`config.mk`:
```
export PLATFORM = asap7
export DESIGN_NAME = fairness_arbiter
export DESIGN_NICKNAME = d
export VERILOG_FILES = /design/src/rtl/fairness_arbiter.sv
export SDC_FILE = /design/constraint.sdc
export NUM_CORES = 1
export LEC_CHECK = 0
export CELL_PAD_IN_SITES_DETAIL_PLACEMENT = 0
export CELL_PAD_IN_SITES_GLOBAL_PLACEMENT = 2
export CORE_MARGIN = 0.75
export CORE_UTILIZATION = 35
export CORNER = BC
export DETAILED_ROUTE_END_ITERATION = 16
export DONT_BUFFER_PORTS = 1
export MAX_ROUTING_LAYER = M5
export PLACE_DENSITY_LB_ADDON = 0.1
export SLEW_MARGIN = 40
export SYNTH_ARGS = -nofsm -noshare
export SYNTH_HDL_FRONTEND = slang
export SYNTH_SLANG_ARGS = --single-unit
```
`constraint.sdc`:
```
# times in ps, capacitances in fF
create_clock -name Clock -period 180 [get_ports Clock]
set_clock_uncertainty 10 [all_clocks]
set_input_delay 0 -clock Clock [delete_from_list [all_inputs] [get_ports Clock]]
set_output_delay 0 -clock Clock [all_outputs]
set_load 0.5 [all_outputs]
```
`src/rtl/fairness_arbiter.sv`:
```
// rtl/fairness_arbiter.sv - traffic-light style lane arbiter with ALLRED/GREEN/YELLOW phases and per-lane wait aging
// Optional starvation override enabled by defining FAIRNESS_AGING_EN.
module fairness_arbiter #(
  parameter int N_LANES       = 4,
  parameter int GREEN_CYCLES  = 8,
  parameter int YELLOW_CYCLES = 2,
  parameter int AGE_W         = 5,
  parameter int AGE_LIMIT     = 20
) (
  input  logic                       Clock,
  input  logic                       Reset,
  input  logic [N_LANES-1:0]         Lanes,
  output logic [N_LANES-1:0]         Green,
  output logic [N_LANES-1:0]         Yellow,
  output logic [$clog2(N_LANES)-1:0] Served,
  output logic [N_LANES-1:0]         Starve
);

  localparam int SW     = $clog2(N_LANES);
  localparam int PH_MAX = (GREEN_CYCLES > YELLOW_CYCLES) ? GREEN_CYCLES : YELLOW_CYCLES;
  localparam int CW     = $clog2(PH_MAX + 1);
  localparam logic [AGE_W-1:0] AGE_MAX = {AGE_W{1'b1}};
  localparam logic [AGE_W-1:0] AGE_TH  = AGE_W'(AGE_LIMIT);

  typedef enum logic [1:0] {
    s_allred,
    s_green,
    s_yellow
  } state_t;

  state_t             state, state_nxt;
  logic [CW-1:0]      cnt, cnt_nxt;
  logic [SW-1:0]      served_nxt;
  logic [SW-1:0]      winner;
  logic               entering;
  logic [AGE_W-1:0]   wait_q   [N_LANES];
  logic [AGE_W-1:0]   wait_nxt [N_LANES];
  logic [N_LANES-1:0] starve_nxt;
  logic [N_LANES-1:0] green_nxt;
  logic [N_LANES-1:0] yellow_nxt;

  // Fixed priority picks the highest requesting index; a starving lane (lowest index first) overrides it.
  always_comb begin
    winner = '0;
    for (int i = 0; i < N_LANES; i++) begin
      if (Lanes[i]) winner = SW'(i);
    end
`ifdef FAIRNESS_AGING_EN
    for (int i = N_LANES - 1; i >= 0; i--) begin
      if (Lanes[i] && Starve[i]) winner = SW'(i);
    end
`endif
  end

  always_comb begin
    state_nxt  = state;
    cnt_nxt    = cnt;
    served_nxt = Served;
    entering   = 1'b0;
    case (state)
      s_allred: begin
        if (|Lanes) begin
          state_nxt  = s_green;
          cnt_nxt    = CW'(1);
          served_nxt = winner;
          entering   = 1'b1;
        end
      end
      s_green: begin
        if (cnt == CW'(GREEN_CYCLES) || !Lanes[Served]) begin
          state_nxt = s_yellow;
          cnt_nxt   = CW'(1);
        end else begin
          cnt_nxt = cnt + CW'(1);
        end
      end
      s_yellow: begin
        if (cnt == CW'(YELLOW_CYCLES)) begin
          state_nxt = s_allred;
          cnt_nxt   = '0;
        end else begin
          cnt_nxt = cnt + CW'(1);
        end
      end
      default: begin
        state_nxt = s_allred;
        cnt_nxt   = '0;
      end
    endcase
  end

  // Starve is derived from the next wait value so it always agrees with the counter it reports.
  always_comb begin
    for (int i = 0; i < N_LANES; i++) begin
      wait_nxt[i] = wait_q[i];
      if (!Lanes[i] || (entering && winner == SW'(i))) begin
        wait_nxt[i] = '0;
      end else if (!Green[i] && wait_q[i] != AGE_MAX) begin
        wait_nxt[i] = wait_q[i] + AGE_W'(1);
      end
      starve_nxt[i] = (wait_nxt[i] >= AGE_TH);
    end
  end

  always_comb begin
    green_nxt  = '0;
    yellow_nxt = '0;
    if (state_nxt == s_green)  green_nxt  = N_LANES'(1) << served_nxt;
    if (state_nxt == s_yellow) yellow_nxt = N_LANES'(1) << served_nxt;
  end

  always_ff @(posedge Clock) begin
    if (Reset) begin
      state  <= s_allred;
      cnt    <= '0;
      Green  <= '0;
      Yellow <= '0;
      Served <= '0;
      Starve <= '0;
      for (int i = 0; i < N_LANES; i++) wait_q[i] <= '0;
    end else begin
      state  <= state_nxt;
      cnt    <= cnt_nxt;
      Green  <= green_nxt;
      Yellow <= yellow_nxt;
      Served <= served_nxt;
      Starve <= starve_nxt;
      for (int i = 0; i < N_LANES; i++) wait_q[i] <= wait_nxt[i];
    end
  end

endmodule

```
`asap7_excerpts/config.mk`:
```
# Some lines of asap7/config.mk
# A value set with ?= is a default, which the design's own settings replace.
export DONT_USE_CELLS          = *x1p*_ASAP7* *xp*_ASAP7*
export DONT_USE_CELLS          += SDF* ICG*
export PLACE_DENSITY ?= 0.60
export MIN_ROUTING_LAYER       ?= M2
export MIN_CLK_ROUTING_LAYER   ?= M4
export MAX_ROUTING_LAYER       ?= M7
```
`asap7_excerpts/tech.lef`:
```
# Some lines of asap7/lef/asap7_tech_1x_201209.lef
LAYER M1
  TYPE ROUTING ;
  DIRECTION VERTICAL ;
  PITCH 0.036 ;
  WIDTH 0.018 ;
END M1
LAYER M2
  TYPE ROUTING ;
  DIRECTION HORIZONTAL ;
  WIDTH 0.018 ;
  PITCH 0.045 0.036 ;
END M2
LAYER M3
  TYPE ROUTING ;
  DIRECTION VERTICAL ;
  PITCH 0.036 ;
  WIDTH 0.018 ;
END M3
LAYER M4
  TYPE ROUTING ;
  DIRECTION HORIZONTAL ;
  PITCH 0.048 ;
  WIDTH 0.024 ;
END M4
LAYER M5
  TYPE ROUTING ;
  DIRECTION VERTICAL ;
  PITCH 0.048 ;
  WIDTH 0.024 ;
END M5
LAYER M6
  TYPE ROUTING ;
  DIRECTION HORIZONTAL ;
  PITCH 0.064 ;
  WIDTH 0.032 ;
END M6
LAYER M7
  TYPE ROUTING ;
  DIRECTION VERTICAL ;
  PITCH 0.064 ;
  WIDTH 0.032 ;
  TYPE ROUTING ;
  DIRECTION VERTICAL ;
END M7
# Some lines of asap7/lef/asap7sc7p5t_28_R_1x_220121a.lef
SITE asap7sc7p5t
  CLASS CORE ;
  SIZE 0.054 BY 0.270 ;
END asap7sc7p5t
```
`asap7_excerpts/setRC.tcl`:
```
# Some lines of asap7/setRC.tcl
# Resistance in kohm and capacitance in fF, per um of wire. Final timing uses extracted values instead.
set_layer_rc -layer M2 -resistance 4.62311E-02 -capacitance 1.84542E-01
set_layer_rc -layer M3 -resistance 3.63251E-02 -capacitance 1.53955E-01
set_layer_rc -layer M4 -resistance 2.03083E-02 -capacitance 1.89434E-01
set_layer_rc -layer M5 -resistance 1.93005E-02 -capacitance 1.71593E-01
set_layer_rc -layer M6 -resistance 1.18619E-02 -capacitance 1.76146E-01
set_layer_rc -layer M7 -resistance 1.25311E-02 -capacitance 1.47030E-01
set_wire_rc -signal -resistance 3.23151E-02 -capacitance 1.73323E-01
set_wire_rc -clock -resistance 5.13971E-02 -capacitance 1.44549E-01
```
`asap7_excerpts/cells.lib`:
```
/* Parts of the Liberty data used for synthesis and timing (excerpt, values as in the source). It
   holds, for a selection of cell families, the type with the most total area after synthesis of the
   first run. Some cells of the worst setup path after synthesis of the first run are included. Some
   of that path's arcs have their delay table, with only the index points near the path's slews and
   loads. Where several tables fit an arc's edges, the slowest sets its delay; tables that set no
   delay on this path are left out. The other tables are samples, cut to their first index points.
   All files have the units and conditions of the first. Other cells, attributes and tables are
   omitted. */
/* asap7/lib/NLDM/asap7sc7p5t_AO_RVT_FF_nldm_211120.lib.gz */
library (asap7sc7p5t_AO_RVT_FF_nldm_211120) {
  delay_model : table_lookup;
  capacitive_load_unit (1,ff);
  leakage_power_unit : "1pW";
  time_unit : "1ps";
  voltage_unit : "1V";
  nom_temperature : 0;
  nom_voltage : 0.77;
  operating_conditions (PVT_0P77V_0C) {
    process : 1;
    temperature : 0;
    voltage : 0.77;
  }
  lu_table_template (delay_template_7x7_x1) {
    variable_1 : input_net_transition;
    variable_2 : total_output_net_capacitance;
  }
  cell (AOI21x1_ASAP7_75t_R) {
    area : 0.11664;
    pin (Y) {
      direction : output;
      function : "(!A1 * !B) + (!A2 * !B)";
      max_capacitance : 23.04;
      timing () {
        related_pin : "A2";
        timing_sense : negative_unate;
        timing_type : combinational;
        cell_rise (delay_template_7x7_x1) {
          index_1 ("10, 20");
          index_2 ("0.36, 0.72");
          values ( \
            "7.76555, 8.77546", \
            "9.39493, 10.5845" \
          );
        }
      }
    }
    pin (A1) {
      direction : input;
      capacitance : 1.23979;
      rise_capacitance : 1.22328;
      fall_capacitance : 1.23979;
    }
    pin (A2) {
      direction : input;
      capacitance : 1.08977;
      rise_capacitance : 1.08884;
      fall_capacitance : 1.08977;
    }
    pin (B) {
      direction : input;
      capacitance : 1.24162;
      rise_capacitance : 1.24162;
      fall_capacitance : 1.23913;
    }
  }
}
/* asap7/lib/NLDM/asap7sc7p5t_INVBUF_RVT_FF_nldm_220122.lib.gz */
library (asap7sc7p5t_INVBUF_RVT_FF_nldm_211120) {
  cell (INVx1_ASAP7_75t_R) {
    area : 0.04374;
    leakage_power () {
      value : 32.6162;
    }
    pin (Y) {
      direction : output;
      function : "!A";
      max_capacitance : 46.08;
    }
    pin (A) {
      direction : input;
      capacitance : 0.683716;
      rise_capacitance : 0.683678;
      fall_capacitance : 0.683716;
    }
  }
}
/* asap7/lib/NLDM/asap7sc7p5t_OA_RVT_FF_nldm_211120.lib.gz */
library (asap7sc7p5t_OA_RVT_FF_nldm_211120) {
  lu_table_template (delay_template_7x7_x1) {
    variable_1 : input_net_transition;
    variable_2 : total_output_net_capacitance;
  }
  power_lut_template (power_template_7x7_x1) {
    variable_1 : input_transition_time;
    variable_2 : total_output_net_capacitance;
  }
  cell (OA211x2_ASAP7_75t_R) {
    area : 0.11664;
    leakage_power () {
      value : 109.87;
    }
    pin (Y) {
      direction : output;
      function : "(A1 * B * C) + (A2 * B * C)";
      max_capacitance : 92.16;
      timing () {
        related_pin : "B";
        timing_sense : positive_unate;
        timing_type : combinational;
        when : "(A1 * A2 * C)";
        cell_fall (delay_template_7x7_x1) {
          index_1 ("5, 10");
          index_2 ("1.44, 2.88");
          values ( \
            "25.5709, 28.4498", \
            "27.1545, 30.0301" \
          );
        }
      }
      internal_power () {
        related_pin : "C";
        when : "(!A1 * A2 * B)";
        rise_power (power_template_7x7_x1) {
          index_1 ("5, 10");
          index_2 ("1.44, 2.88");
          values ( \
            "0.241871, 0.248194", \
            "0.239628, 0.245737" \
          );
        }
      }
    }
    pin (A1) {
      direction : input;
      capacitance : 0.541166;
      rise_capacitance : 0.536639;
      fall_capacitance : 0.541166;
    }
    pin (A2) {
      direction : input;
      capacitance : 0.570419;
      rise_capacitance : 0.570067;
      fall_capacitance : 0.570419;
    }
    pin (B) {
      direction : input;
      capacitance : 0.437017;
      rise_capacitance : 0.437017;
      fall_capacitance : 0.430291;
    }
    pin (C) {
      direction : input;
      capacitance : 0.447261;
      rise_capacitance : 0.447261;
      fall_capacitance : 0.439142;
    }
  }
}
/* asap7/lib/NLDM/asap7sc7p5t_SIMPLE_RVT_FF_nldm_211120.lib.gz */
library (asap7sc7p5t_SIMPLE_RVT_FF_nldm_250407) {
  lu_table_template (delay_template_7x7) {
    variable_1 : input_net_transition;
    variable_2 : total_output_net_capacitance;
  }
  cell (AND2x2_ASAP7_75t_R) {
    area : 0.08748;
    cell_leakage_power : 91.3895;
    leakage_power () {
      value : 91.3895;
    }
    pin (Y) {
      direction : output;
      function : "(A * B)";
      max_capacitance : 92.16;
    }
    pin (A) {
      direction : input;
      capacitance : 0.565527;
      rise_capacitance : 0.565527;
      fall_capacitance : 0.554236;
    }
    pin (B) {
      direction : input;
      capacitance : 0.577011;
      rise_capacitance : 0.576139;
      fall_capacitance : 0.577011;
    }
  }
  cell (NAND2x1_ASAP7_75t_R) {
    area : 0.08748;
    pin (Y) {
      direction : output;
      function : "(!A) + (!B)";
      max_capacitance : 46.08;
      timing () {
        related_pin : "A";
        timing_sense : negative_unate;
        timing_type : combinational;
        cell_fall (delay_template_7x7) {
          index_1 ("5, 10");
          index_2 ("0.72, 1.44");
          values ( \
            "5.66927, 7.16922", \
            "6.52672, 8.19198" \
          );
        }
      }
    }
    pin (A) {
      direction : input;
      capacitance : 1.07898;
      rise_capacitance : 1.07898;
      fall_capacitance : 1.04531;
    }
    pin (B) {
      direction : input;
      capacitance : 1.08055;
      rise_capacitance : 1.07894;
      fall_capacitance : 1.08055;
    }
  }
  cell (NOR2x1_ASAP7_75t_R) {
    area : 0.08748;
    cell_leakage_power : 45.8729;
    leakage_power () {
      value : 45.8729;
    }
    pin (Y) {
      direction : output;
      function : "(!A * !B)";
      max_capacitance : 46.08;
    }
    pin (A) {
      direction : input;
      capacitance : 1.08944;
      rise_capacitance : 1.05275;
      fall_capacitance : 1.08944;
    }
    pin (B) {
      direction : input;
      capacitance : 1.10419;
      rise_capacitance : 1.10419;
      fall_capacitance : 1.10223;
    }
  }
}
/* asap7/lib/NLDM/asap7sc7p5t_SEQ_RVT_FF_nldm_220123.lib */
library (asap7sc7p5t_SEQ_RVT_FF_nldm_220123) {
  lu_table_template (delay_template_7x7) {
    variable_1 : input_net_transition;
    variable_2 : total_output_net_capacitance;
  }
  power_lut_template (passive_power_template_7x1) {
    variable_1 : input_transition_time;
  }
  cell (DFFHQNx1_ASAP7_75t_R) {
    area : 0.2916;
    leakage_power () {
      value : 150.698;
    }
    pin (QN) {
      direction : output;
      function : "IQN";
      max_capacitance : 46.08;
      timing () {
        related_pin : "CLK";
        timing_sense : non_unate;
        timing_type : rising_edge;
        cell_rise (delay_template_7x7) {
          index_1 ("5, 10, 20");
          index_2 ("0.72, 1.44");
          values ( \
            "33.7549, 37.0862", \
            "35.3278, 38.6193", \
            "37.8917, 41.225" \
          );
        }
      }
    }
    pin (CLK) {
      direction : input;
      capacitance : 0.52201;
      rise_capacitance : 0.517449;
      fall_capacitance : 0.52201;
      internal_power () {
        when : "(!D * !QN)";
        fall_power (passive_power_template_7x1) {
          index_1 ("5, 10, 20");
          values ( \
            "0.729938, 0.724046, 0.718802" \
          );
        }
      }
    }
    pin (D) {
      direction : input;
      capacitance : 0.62135;
      rise_capacitance : 0.62135;
      fall_capacitance : 0.619256;
    }
    ff (IQN,IQNN) {
      clocked_on : "CLK";
      next_state : "!D";
    }
  }
}
```
### Word level (Yosys, flattened, before mapping)

Memories as Yosys holds them, arrays and structs flattened.
Index checks and enable logic that the tools add are counted.

| storage, ports and cells | value |
|---|---|
| register bits after elaboration | 20 |
| latch bits | 0 |
| memory bits (writable) | 20 |
| memory bits (read-only) | 0 |
| bits of input ports | 6 |
| memories | 1 |

| operators by class | value |
|---|---|
| $add $sub $neg | 5 |
| multiply operators | 0 |
| divide/modulo/power cells | 0 |
| order comparisons | 5 |
| eq/ne operators | 14 |
| shift operators | 1 |
| mux-type cells | 32 |
| bitwise logic cells | 6 |
| reduce and logical (&&, ||, !) cells | 27 |

Memories:

| memory | depth | bits a word | read ports | clocked after memory_dff | write ports | RTL line | source |
|---|---|---|---|---|---|---|---|
| wait_q | 4 | 5 | 4 | 0 | 4 | 36 | `logic [AGE_W-1:0] wait_q [N_LANES];` |

Operators with widths:

| kind | count |
|---|---|
| 2-to-1 mux 5 bit | 12 |
| adder 5 x 1 -> 5 bit (second input constant) | 4 |
| greater-or-equal comparator 5 bit (second input constant) | 4 |
| inequality test 5 bit (second input constant) | 4 |
| 2-to-1 mux 2 bit | 7 |
| 2-to-1 mux 4 bit | 3 |
| one-hot mux 4 bit (3 select lines) | 1 |
| zero test 1 bit | 9 |
| == test 2 bit (second input constant) | 4 |
| logical AND 1 bit | 8 |
| 2-to-1 mux 1 bit | 7 |
| == test 2 x 1 -> 1 bit (second input constant) | 3 |
| one-hot mux 2 bit (3 select lines) | 1 |
| logical OR 1 bit | 5 |
| adder 4 x 1 -> 4 bit (second input constant) | 1 |
| == test 4 x 2 -> 1 bit (second input constant) | 1 |
| == test 4 bit (second input constant) | 1 |
| zero test 2 bit | 2 |
| OR 1 bit | 4 |
| OR reduction 2 bit | 2 |
| OR reduction 4 bit | 1 |
| << shifter 1 x 2 -> 4 bit (first input constant) | 1 |
| < comparator 2 x 3 -> 1 bit (second input constant) | 1 |
| binary-select mux 1 bit (select 2 bit) | 1 |
| other kinds (2) | 3 |

### Depth between registers and ports, before layout

Gate-level depths: netlist of the first run.

| depth | value |
|---|---|
| word-level depth | 9 |
| gate-level depth with buffers | 7 |
| mapped depth without buffers | 5 |

### Worst setup path before layout of the first run

OpenSTA, ideal clock, no wires.

| path | value |
|---|---|
| kind | register to register |
| start point | register Served[1] |
| end point | register cnt[2] |
| setup time | 15.3 ps |
| data arrival time | 159.7 ps |
| required time | 154.7 ps |
| slack | -5.0 ps |
| cell stages (with the launch flop) | 7 |
| buffers on the path | 1 |
| path through | DFFHQNx1 -> BUFx6f -> NAND2x1 -> OA211x2 -> OR5x1 -> AO221x1 -> AOI21x1 |

| on the way | value |
|---|---|
| cells in the longest elaborated chain, start to end | 6 |

Ends and longest elaborated chain:

| element | RTL line | source |
|---|---|---|
| start: declaration | 15 | `output logic [$clog2(N_LANES)-1:0] Served,` |
| start signal: assignment | 126 | `Served <= served_nxt;` |
| binary-select mux 1 bit (select 2 bit) | 70 | `if (cnt == CW'(GREEN_CYCLES) \|\| !Lanes[Served]) begin` |
| 2-to-1 mux 1 bit (not written as such) | 70 |  |
| zero test 1 bit | 70 |  |
| logical OR 1 bit | 70 |  |
| 2-to-1 mux 4 bit | 70 |  |
| one-hot mux 4 bit (3 select lines) | 60 | `case (state)` |
| end signal: assignment | 123 | `cnt <= cnt_nxt;` |
| end: declaration | 32 | `logic [CW-1:0] cnt, cnt_nxt;` |

Every way passes these cells. The select of a mux whose other input is x is not followed.
A chain may end at the register's enable or synchronous reset.

### Worst setup path after layout of the first run

Same ends and word-level chain as after synthesis.

### Use of the excerpt's cells after synthesis of the first run

Instances and area:

| library cell | count | area of all instances (µm²) |
|---|---|---|
| DFFHQNx1 | 40 | 11.664 |
| OA211x2 | 13 | 1.516 |
| AND2x2 | 16 | 1.400 |
| INVx1 | 32 | 1.400 |
| NOR2x1 | 14 | 1.225 |
| NAND2x1 | 11 | 0.962 |
| AOI21x1 | 6 | 0.700 |
| types not in the excerpt (24) | 77 | 8.311 |
| all cells | 209 | 27.177 |

### Worst setup path after synthesis of the first run, arc by arc

OpenSTA, ideal clock, no wires.

| launch | value |
|---|---|
| kind | register to register |
| clock arrival at the launching flip-flop | 0.0 ps |

Arcs:

| library cell | arc | edges | slew at the input (ps) | output load (fF) | cell delay (ps) |
|---|---|---|---|---|---|
| DFFHQNx1 | CLK -> QN | rise -> rise | 0.0 | 1.33 | 35.1 |
| BUFx6f | A -> Y | rise -> rise | 16.7 | 5.78 | 16.2 |
| NAND2x1 | A -> Y | rise -> fall | 9.4 | 0.43 | 5.8 |
| OA211x2 | B -> Y | fall -> fall | 5.4 | 2.56 | 27.9 |
| OR5x1 | D -> Y | fall -> fall | 14.1 | 2.78 | 40.6 |
| AO221x1 | B2 -> Y | fall -> fall | 22.2 | 1.09 | 25.6 |
| AOI21x1 | A2 -> Y | fall -> rise | 10.7 | 0.62 | 8.6 |

| end of the path | value |
|---|---|
| data arrival time | 159.7 ps |
| required time | 154.7 ps |
| slack | -5.0 ps |

==> results of run 1 <==
[state kept, by name, indices dropped and copies added (netlist names)]
| register | cells |
|---|---|
| Green | 4 |
| Yellow | 4 |
| state | 2 |
| Starve | 4 |
| Served | 2 |
| cnt | 4 |
| wait_q | 20 |
[layout make-up]
class,count,area [um2]
Fill cell,428,43.7
Multi-Input combinational cell,129,13.3
Sequential cell,40,11.7
Timing Repair Buffer,42,3.32
Tap cell,64,1.87
Inverter,33,1.46
Clock buffer,7,0.598
Clock inverter,1,0.0729
[worst max-delay path by stage]
stage,from,end,slack [ps],cells after the start
final,Served[1],cnt[2],0.7,5
after CTS,Served[1],cnt[2],0.1,5
after floorplan,Served[1],cnt[2],-3,6
after global routing,Served[1],cnt[2],-3,5
after global placement,Served[1],cnt[2],2,5
after detailed placement,Served[1],cnt[2],-0.9,5
[cell usage after synthesis, types with 2 or more instances]
cell and number:
AND2x2 16, AND3x1 12, AO21x1 6, AOI211x1 3, AOI21x1 6, BUFx2 2, BUFx3 2, BUFx6f 2
DFFHQNx1 40, INVx1 32, NAND2x1 11, NOR2x1 14, OA211x2 13, OA21x2 5, OA22x2 2, OAI21x1 3
OAI22x1 2, OR2x2 6, OR3x1 12, OR4x1 5, XNOR2x2 4, XOR2x2 2
[layer usage]
metal  vias to the layer above  wire length (um)  global-route usage
M1                         776                 -                   -
M2                        1028               207               0.125
M3                          66               223               0.113
M4                          13                31              0.0202
M5                           0                11              0.0168
M6                           0                 0                   -
M7                           -                 0                   -
[report_power, final]
part           total, uW  switching, uW  internal [uW]
Clock                182            115           67.5
Combinational        184           90.1           93.7
Sequential           388           20.1            368
[cell families after synthesis]
| logic type | after synthesis | share of synthesized area |
|---|---|---|
| simple gates | 81 | 0.271 |
| compound gates | 42 | 0.184 |
| flops | 40 | 0.429 |
| buf+inv | 40 | 0.0805 |
| xor+xnor | 6 | 0.0354 |
[layout by cell type, fill, tap and decap left out, types with 2 or more instances in the layout]
cell type and count:
AND2x2 16, AND3x1 12, AO21x1 6, AOI211x1 3, AOI21x1 6, BUFx2 33
BUFx3 13, BUFx4f 2, DFFHQNx1 37, DFFHQNx2 3, INVx1 32, NAND2x1 11
NOR2x1 14, OA211x2 13, OA21x2 5, OA22x2 2, OAI21x1 3, OAI22x1 2
OR2x2 6, OR3x1 12, OR4x1 5, XNOR2x2 4, XOR2x2 2
[through the flow]
stage | utilization | std cells
6_report | 0.425 | 316
5_1_grt | 0.425 | 316
4_1_cts | 0.425 | 316
3_5_place_dp | 0.389 | 280
3_3_place_gp | 0.389 | 280
2_1_floorplan | - | 209
[worst register-to-register path: cells and delay by family (launching register included)]
family | cells | stage delay [ps]
compound gates | 3 | 62
flops | 1 | 52
simple gates | 2 | 48
[timing repair]
action,in CTS,in global routing
endpoints found under the setup margin,0,7
resized for setup,0,3
endpoints found under the hold margin,40,16
setup buffers,0,0
==> results.toml, run 1 <==
[timing]
finalCritPeriodShare = 0.996
setup_viol = 0
final_max_slew_viol_count = 0
relSlewSlack = 0.889
fmax_ghz = 5.58
setup_tns_ps = 0
worst_slack_ps = 0.702
max_slew.worst_pin.slew_ps = 35.5
final_hold_viol_count = 16
hold-worst-slack_ps = -58.6
rsz0062_at_grt = "true"
min_period_ps = 179

[pwr]
p_leak_uw = 0.0200
max-vdd-ir-drop_mv = 3.84
p_per_area_nw_per_um2 = 23300
total_power_uw = 754

[grt]
grtUsageTotal = 0.0737
grt_pass1_vias = 1815
grt_pass1_wl_um = 801
grt_max_degree = 13
grt_overflow = 0

[routing]
via_per_inst = 5.96
drc_errors = 0
first_pass_iters = 2
via_count = 1883
ant_nets = 0
drtIter0Drc = 26
wire_per_inst_um = 1.50
drt-total-wl_um = 473

[worst_setup_path]
worstSetupEndpointType = "flop"
cp.required_ps = 201
cpPeakStageDelay_ps = 52
critPathKind = "reg -> reg"
cp_slowest_cell = "DFFHQNx2"
crit_path_start_kind = "flop"
path_cells = "NAND2x1 -> OA211x2 -> OR5x1 -> AO221x1 -> AOI21x1"
cp.arrival_ps = 201
reg2reg_depth = 5
regToRegStartpoint = "Served[1]"
r2r_end = "cnt[2]"
crit_family = "compound AO/OA/AOI/OAI gates"
crit_fanout = 5
critPathBufInv = 0
rrSetupSlack_ps = 0.7

[die]
row_count = 32
start_util = 0.357
die_w_um = 10.3
fp.coreArea_um2 = 76.0
io_pins = 20
die_y_um = 10.3
dieArea_um2 = 106

[synth]
synth-seq-cells = 40
async_reset_ff_frac = 0
synthCells = 209
synth-seq-area-share = 0.429
syn_area_um2 = 27.2
synth.distinct_cells = 31
synth.net_count = 215
yosysTopAreaCell = "DFFHQNx1"
netlist.area_leader.share = 0.429
syn_area_per_cell_um2 = 0.130
ys_top_cells_by_area = "DFFHQNx1 (43%), OA211x2 (5.6%), AND2x2 (5.2%)"
synth.yosys.warnings = 1
synth-main-ff-cell = "DFFHQNx1"

[cells_and_area]
fin_area_um2 = 32.4
drive_gt1_frac = 0.417
synthToLayoutAreaGrowth_pct = 19.0
diodes = 0
layout.nets = 257

[clock_network]
path_clk_slew_ps = 28
h-tree-depth = 2
cts_hold_buffers = 28
cts_buffer_depth = 2
clock-sinks = 40
clk_latency_ps = 39
tritoncts = "built"
cts_buffers = 5
cts-root-buf = "BUFx2"

[flow_run]
cap_violations = 0

[hold_path]
min_to = "cnt[2]"
hold_class = "in -> reg"
hold_path_depth = 1
min-delay-start = "Reset"

[placed_design]
place_area_um2 = 29.6
place_ws_ps = -0.854
dp_hpwl_um = 343
place.gp.congestion = 0.564
port_buffers = 0

[status]
failed_checks = "negative hold slack"
outcome = "finished with violations"
Note: power is estimated with default switching activity, not from simulation.
==> inputs of run 2 (changes only) <==
--- a/config.mk
+++ b/config.mk
@@ -8,7 +8,7 @@
 export CELL_PAD_IN_SITES_DETAIL_PLACEMENT = 0
 export CELL_PAD_IN_SITES_GLOBAL_PLACEMENT = 2
 export CORE_MARGIN = 0.75
-export CORE_UTILIZATION = 35
+export CORE_UTILIZATION = 30
 export CORNER = BC
 export DETAILED_ROUTE_END_ITERATION = 16
 export DONT_BUFFER_PORTS = 1
==> results.toml, run 2 (synthesis gave the netlist of run 1 again) <==
[timing]
rsz0062_at_grt = "true"
setup_tns_ps = 0
min_period_ps = 180
fmax_ghz = 5.56
max_slew.worst_pin.slew_ps = 35.2
finalCritPeriodShare = 1.00
relSlewSlack = 0.890
final_max_slew_viol_count = 0
hold-worst-slack_ps = -57.7
final_hold_viol_count = 16
worst_slack_ps = 0.00626
setup_viol = 0

[die]
io_pins = 20
dieArea_um2 = 121
fp.coreArea_um2 = 89.8
start_util = 0.303
die_w_um = 11.0
die_y_um = 11.0
row_count = 35

[pwr]
p_leak_uw = 0.0203
switchingPower_uw = 233
p_per_area_nw_per_um2 = 24700
clkPwrFrac = 0.297
internal_power_uw = 580
swShare = 0.287
total_power_uw = 813
combPwrFrac = 0.227
p_seq_frac = 0.476
max-vdd-ir-drop_mv = 7.17

[routing]
first_pass_iters = 3
drtIter0Drc = 45
via_per_inst = 5.66
wire_per_inst_um = 1.47
wl_m2_um = 210
wl_m3_um = 225
dr_wl_m4_um = 30
via_count = 1840
ant_nets = 0
drt-total-wl_um = 477
highest_layer = "M5"
drc_errors = 0

[cells_and_area]
regMostFlops = "wait_q"
diodes = 0
layout.nets = 260
synthToLayoutAreaGrowth_pct = 21.2
fill_cells = 450
layout_commonest_cell = "DFFHQNx1"
layout_common_cells = "DFFHQNx1 (38), BUFx2 (36), INVx1 (32)"
largest_reg_flops = 20
drive_gt1_frac = 0.420
fin_area_um2 = 32.9

[status]
outcome = "finished with violations"
failed_checks = "negative hold slack"

[placed_design]
place_ws_ps = -1.58
place_area_um2 = 29.6
port_buffers = 0
dp_hpwl_um = 355
place.gp.congestion = 0.593

[hold_path]
hold_class = "in -> reg"

[clock_network]
cts_hold_buffers = 31
path_clk_slew_ps = 30
cts_buffers = 5
clk_latency_ps = 40
cts-root-buf = "BUFx2"
h-tree-depth = 2
tritoncts = "built"
cts_buffer_depth = 2
clock-sinks = 40

[worst_setup_path]
crit_fanout = 6
crit_path_start_kind = "flop"
cp.required_ps = 201
critPathKind = "reg -> reg"
worstSetupEndpointType = "flop"
cp.arrival_ps = 201

[grt]
grt_pass1_vias = 1803
grt_overflow = 0
grt_max_degree = 14
grt_pass1_wl_um = 799
grtUsageTotal = 0.0661

[flow_run]
cap_violations = 0
run 2: worst paths after layout:
kind / slack [ps] / endpoint / depth (start not counted) / from
max: 0.006 / cnt[2] / 5 / Served[1]
min: -58 / cnt[2] / 1 / Reset
max reg2reg: 0.006 / cnt[2] / 5 / Served[1]
min reg2reg: 32 / wait_q[0][4] / 1 / wait_q[0][4]
run 2: repair_timing:
item                                    4_1_cts  5_1_grt
setup buffers                                 0        1
gates resized for setup                       1        1
endpoints found under the hold margin        40       16
endpoints found under the setup margin        1        4
run 2: layout make-up:
type | instances | area (um2) | area share
clock inverters | 1 | 0.102 | 0.00310
repair buffers | 45 | 3.48 | 0.106
flip-flops and latches | 40 | 11.7 | 0.355
inverters | 33 | 1.46 | 0.0443
well taps | 70 | 2.04 | 0.0620
clock buffers | 7 | 0.831 | 0.0252
multi-input cells | 129 | 13.3 | 0.405
run 2: critical path: stages, from the launching register on:
cell      delay [ps]
DFFHQNx2          54
NAND2x1            8
OA211x2           29
OR5x1             35
AO221x1           25
AOI21x1            9
run 2: metrics by stage:
step / instances / util
floorplan: 209 / -
global placement: 285 / 0.330
detailed placement: 285 / 0.330
CTS: 324 / 0.366
global route: 325 / 0.367
finish: 325 / 0.367
run 2: per-layer routing:
layer,track usage,up-vias
M7,-,-
M6,-,0
M5,0.0140,0
M4,0.0174,10
M3,0.101,70
M2,0.115,978
M1,-,782
run 2: power by group through the flow:
stage / Sequential (uW) / Combinational [uW] / Clock (uW)
detailed placement: 400 / 164 / 0
global route: 389 / 195 / 255
finish: 387 / 185 / 241
CTS: 387 / 184 / 244
floorplan: 394 / 148 / 0
global placement: 400 / 164 / 0
==> inputs of run 3 (changes only) <==
--- a/config.mk
+++ b/config.mk
@@ -5,13 +5,13 @@
 export SDC_FILE = /design/constraint.sdc
 export NUM_CORES = 1
 export LEC_CHECK = 0
+export BUFFER_PORTS_ARGS = -buffer_cell BUFx2_ASAP7_75t_R
 export CELL_PAD_IN_SITES_DETAIL_PLACEMENT = 0
 export CELL_PAD_IN_SITES_GLOBAL_PLACEMENT = 2
 export CORE_MARGIN = 0.75
 export CORE_UTILIZATION = 30
 export CORNER = BC
 export DETAILED_ROUTE_END_ITERATION = 16
-export DONT_BUFFER_PORTS = 1
 export MAX_ROUTING_LAYER = M5
 export PLACE_DENSITY_LB_ADDON = 0.1
 export SLEW_MARGIN = 40
==> constraint.sdc (replaced) <==
# times in ps, capacitances in fF
create_clock -name Clock -period 170 [get_ports Clock]
set_clock_uncertainty 10 [all_clocks]
set_input_delay 0 -clock Clock [delete_from_list [all_inputs] [get_ports Clock]]
set_output_delay 0 -clock Clock [all_outputs]
set_load 0.5 [all_outputs]
==> results.toml, run 3 (synthesis gave the netlist of run 1 again) <==
[cells_and_area]
multi_input_area_um2 = 13.3
diodes = 0
fin_area_um2 = 34.3
register_area_um2 = 11.7
layout_common_cells = "DFFHQNx1 (38), BUFx2 (38), INVx1 (32)"
regMostFlops = "wait_q"
drive_gt1_frac = 0.449
largest_reg_flops = 20
layout.nets = 272
fill_cells = 443
utilization = 0.381
finalNonFillerCells = 337
synthToLayoutAreaGrowth_pct = 26.1

[placed_design]
placed_cells = 311
dp_hpwl_um = 355
port_buffers = 19
place_ws_ps = -9.65
place.gp.congestion = 0.588
place_area_um2 = 31.8

[routing]
ant_nets = 0
via_per_inst = 5.64
drt-total-wl_um = 474
first_pass_iters = 4
wire_per_inst_um = 1.41
drtIter0Drc = 45
drc_errors = 0
via_count = 1899

[die]
die_y_um = 11.0
start_util = 0.303
io_pins = 20
die_w_um = 11.0
fp.coreArea_um2 = 89.8
dieArea_um2 = 121
row_count = 35

[timing]
fmax_ghz = 5.54
final_hold_viol_count = 0
worst_slack_ps = -10.5
relSlewSlack = 0.888
setup_tns_ps = -41.6
rsz0062_at_grt = "true"
min_period_ps = 180
setup_viol = 8
max_slew.worst_pin.slew_ps = 35.7
finalCritPeriodShare = 1.06
final_max_slew_viol_count = 0

[status]
outcome = "finished with violations"
failed_checks = "negative setup slack"

[pwr]
max-vdd-ir-drop_mv = 5.40
p_leak_uw = 0.0218
p_per_area_nw_per_um2 = 26800

[clock_network]
cts_buffers = 5
tritoncts = "built"
clock-sinks = 40
cts_buffer_depth = 2
path_clk_slew_ps = 30
h-tree-depth = 2
cts-root-buf = "BUFx2"
clk_latency_ps = 41

[worst_setup_path]
reg2reg_depth = 5
crit_path_start_kind = "flop"
regToRegStartpoint = "Served[1]"
worstSetupEndpointType = "flop"
cp.required_ps = 193
critPathBufInv = 1
path_cells = "BUFx3 -> OA211x2 -> OR5x1 -> AO221x1 -> AOI21x1"
rrSetupSlack_ps = -10
r2r_end = "cnt[2]"
cp_slowest_cell = "DFFHQNx1"
critPathKind = "reg -> reg"
crit_fanout = 4
cpPeakStageDelay_ps = 50
crit_family = "compound AO/OA/AOI/OAI gates"
cp.arrival_ps = 204
cp_num_cells = 5

[hold_path]
hold_path_depth = 6
hold_class = "in -> reg"
min-delay-start = "Lanes[3]"
min_to = "Starve[3]"

[grt]
grt_max_degree = 14
grt_pass1_vias = 1789
grt_overflow = 0
grtUsageTotal = 0.0628
grt_pass1_wl_um = 775

[flow_run]
cap_violations = 0
-- run 3: power by group --
part	switching (uW)	internal, uW
logic	103	116
clock network	129	161
registers	20.4	390
-- run 3: worst reg2reg max path, stage by stage (launching register included) --
cell and delay [ps]:
DFFHQNx1 50, BUFx3 19, OA211x2 24, OR5x1 35, AO221x1 27, AOI21x1 8
-- run 3: worst max path at each step --
stage / startpoint / endpoint / slack (ps)
4_1_cts: Served[1] / cnt[2] / -9
5_1_grt: Served[1] / cnt[2] / -15
3_3_place_gp: Served[1] / cnt[2] / -8
3_5_place_dp: Served[1] / cnt[2] / -10
6_report: Served[1] / cnt[2] / -10
2_1_floorplan: Served[1] / cnt[2] / -12
-- run 3: per-stage QoR --
step | power, uW | hold slack [ps]
3_3_place_gp | 623 | 16.7
5_1_grt | 944 | 3.87
4_1_cts | 919 | 0.794
3_5_place_dp | 623 | 16.7
6_report | 918 | 1.72
2_1_floorplan | 577 | -1.10
-- run 3: routing by layer --
layer | global-route usage | wire length [um]
M2 | 0.111 | 208
M3 | 0.0963 | 231
M4 | 0.0148 | 25
M5 | 0.0133 | 9
M6 | - | 0
M7 | - | 0
-- run 3: cell type report --
cell class,instances,area share
clock inverter,1,0.00213
multi-input combinational,129,0.389
inverter,33,0.0426
clock buffer,7,0.0302
timing repair buffer,57,0.135
sequential,40,0.341
tap,70,0.0596
-- run 3: repair_timing --
action | 4_1_cts | 5_1_grt
setup endpoints to repair | 8 | 15
endpoints found under the hold margin | 31 | 0
setup buffers | 2 | 2
hold buffers | 14 | 0
resized for setup | 0 | 2
pin swaps | 12 | 4
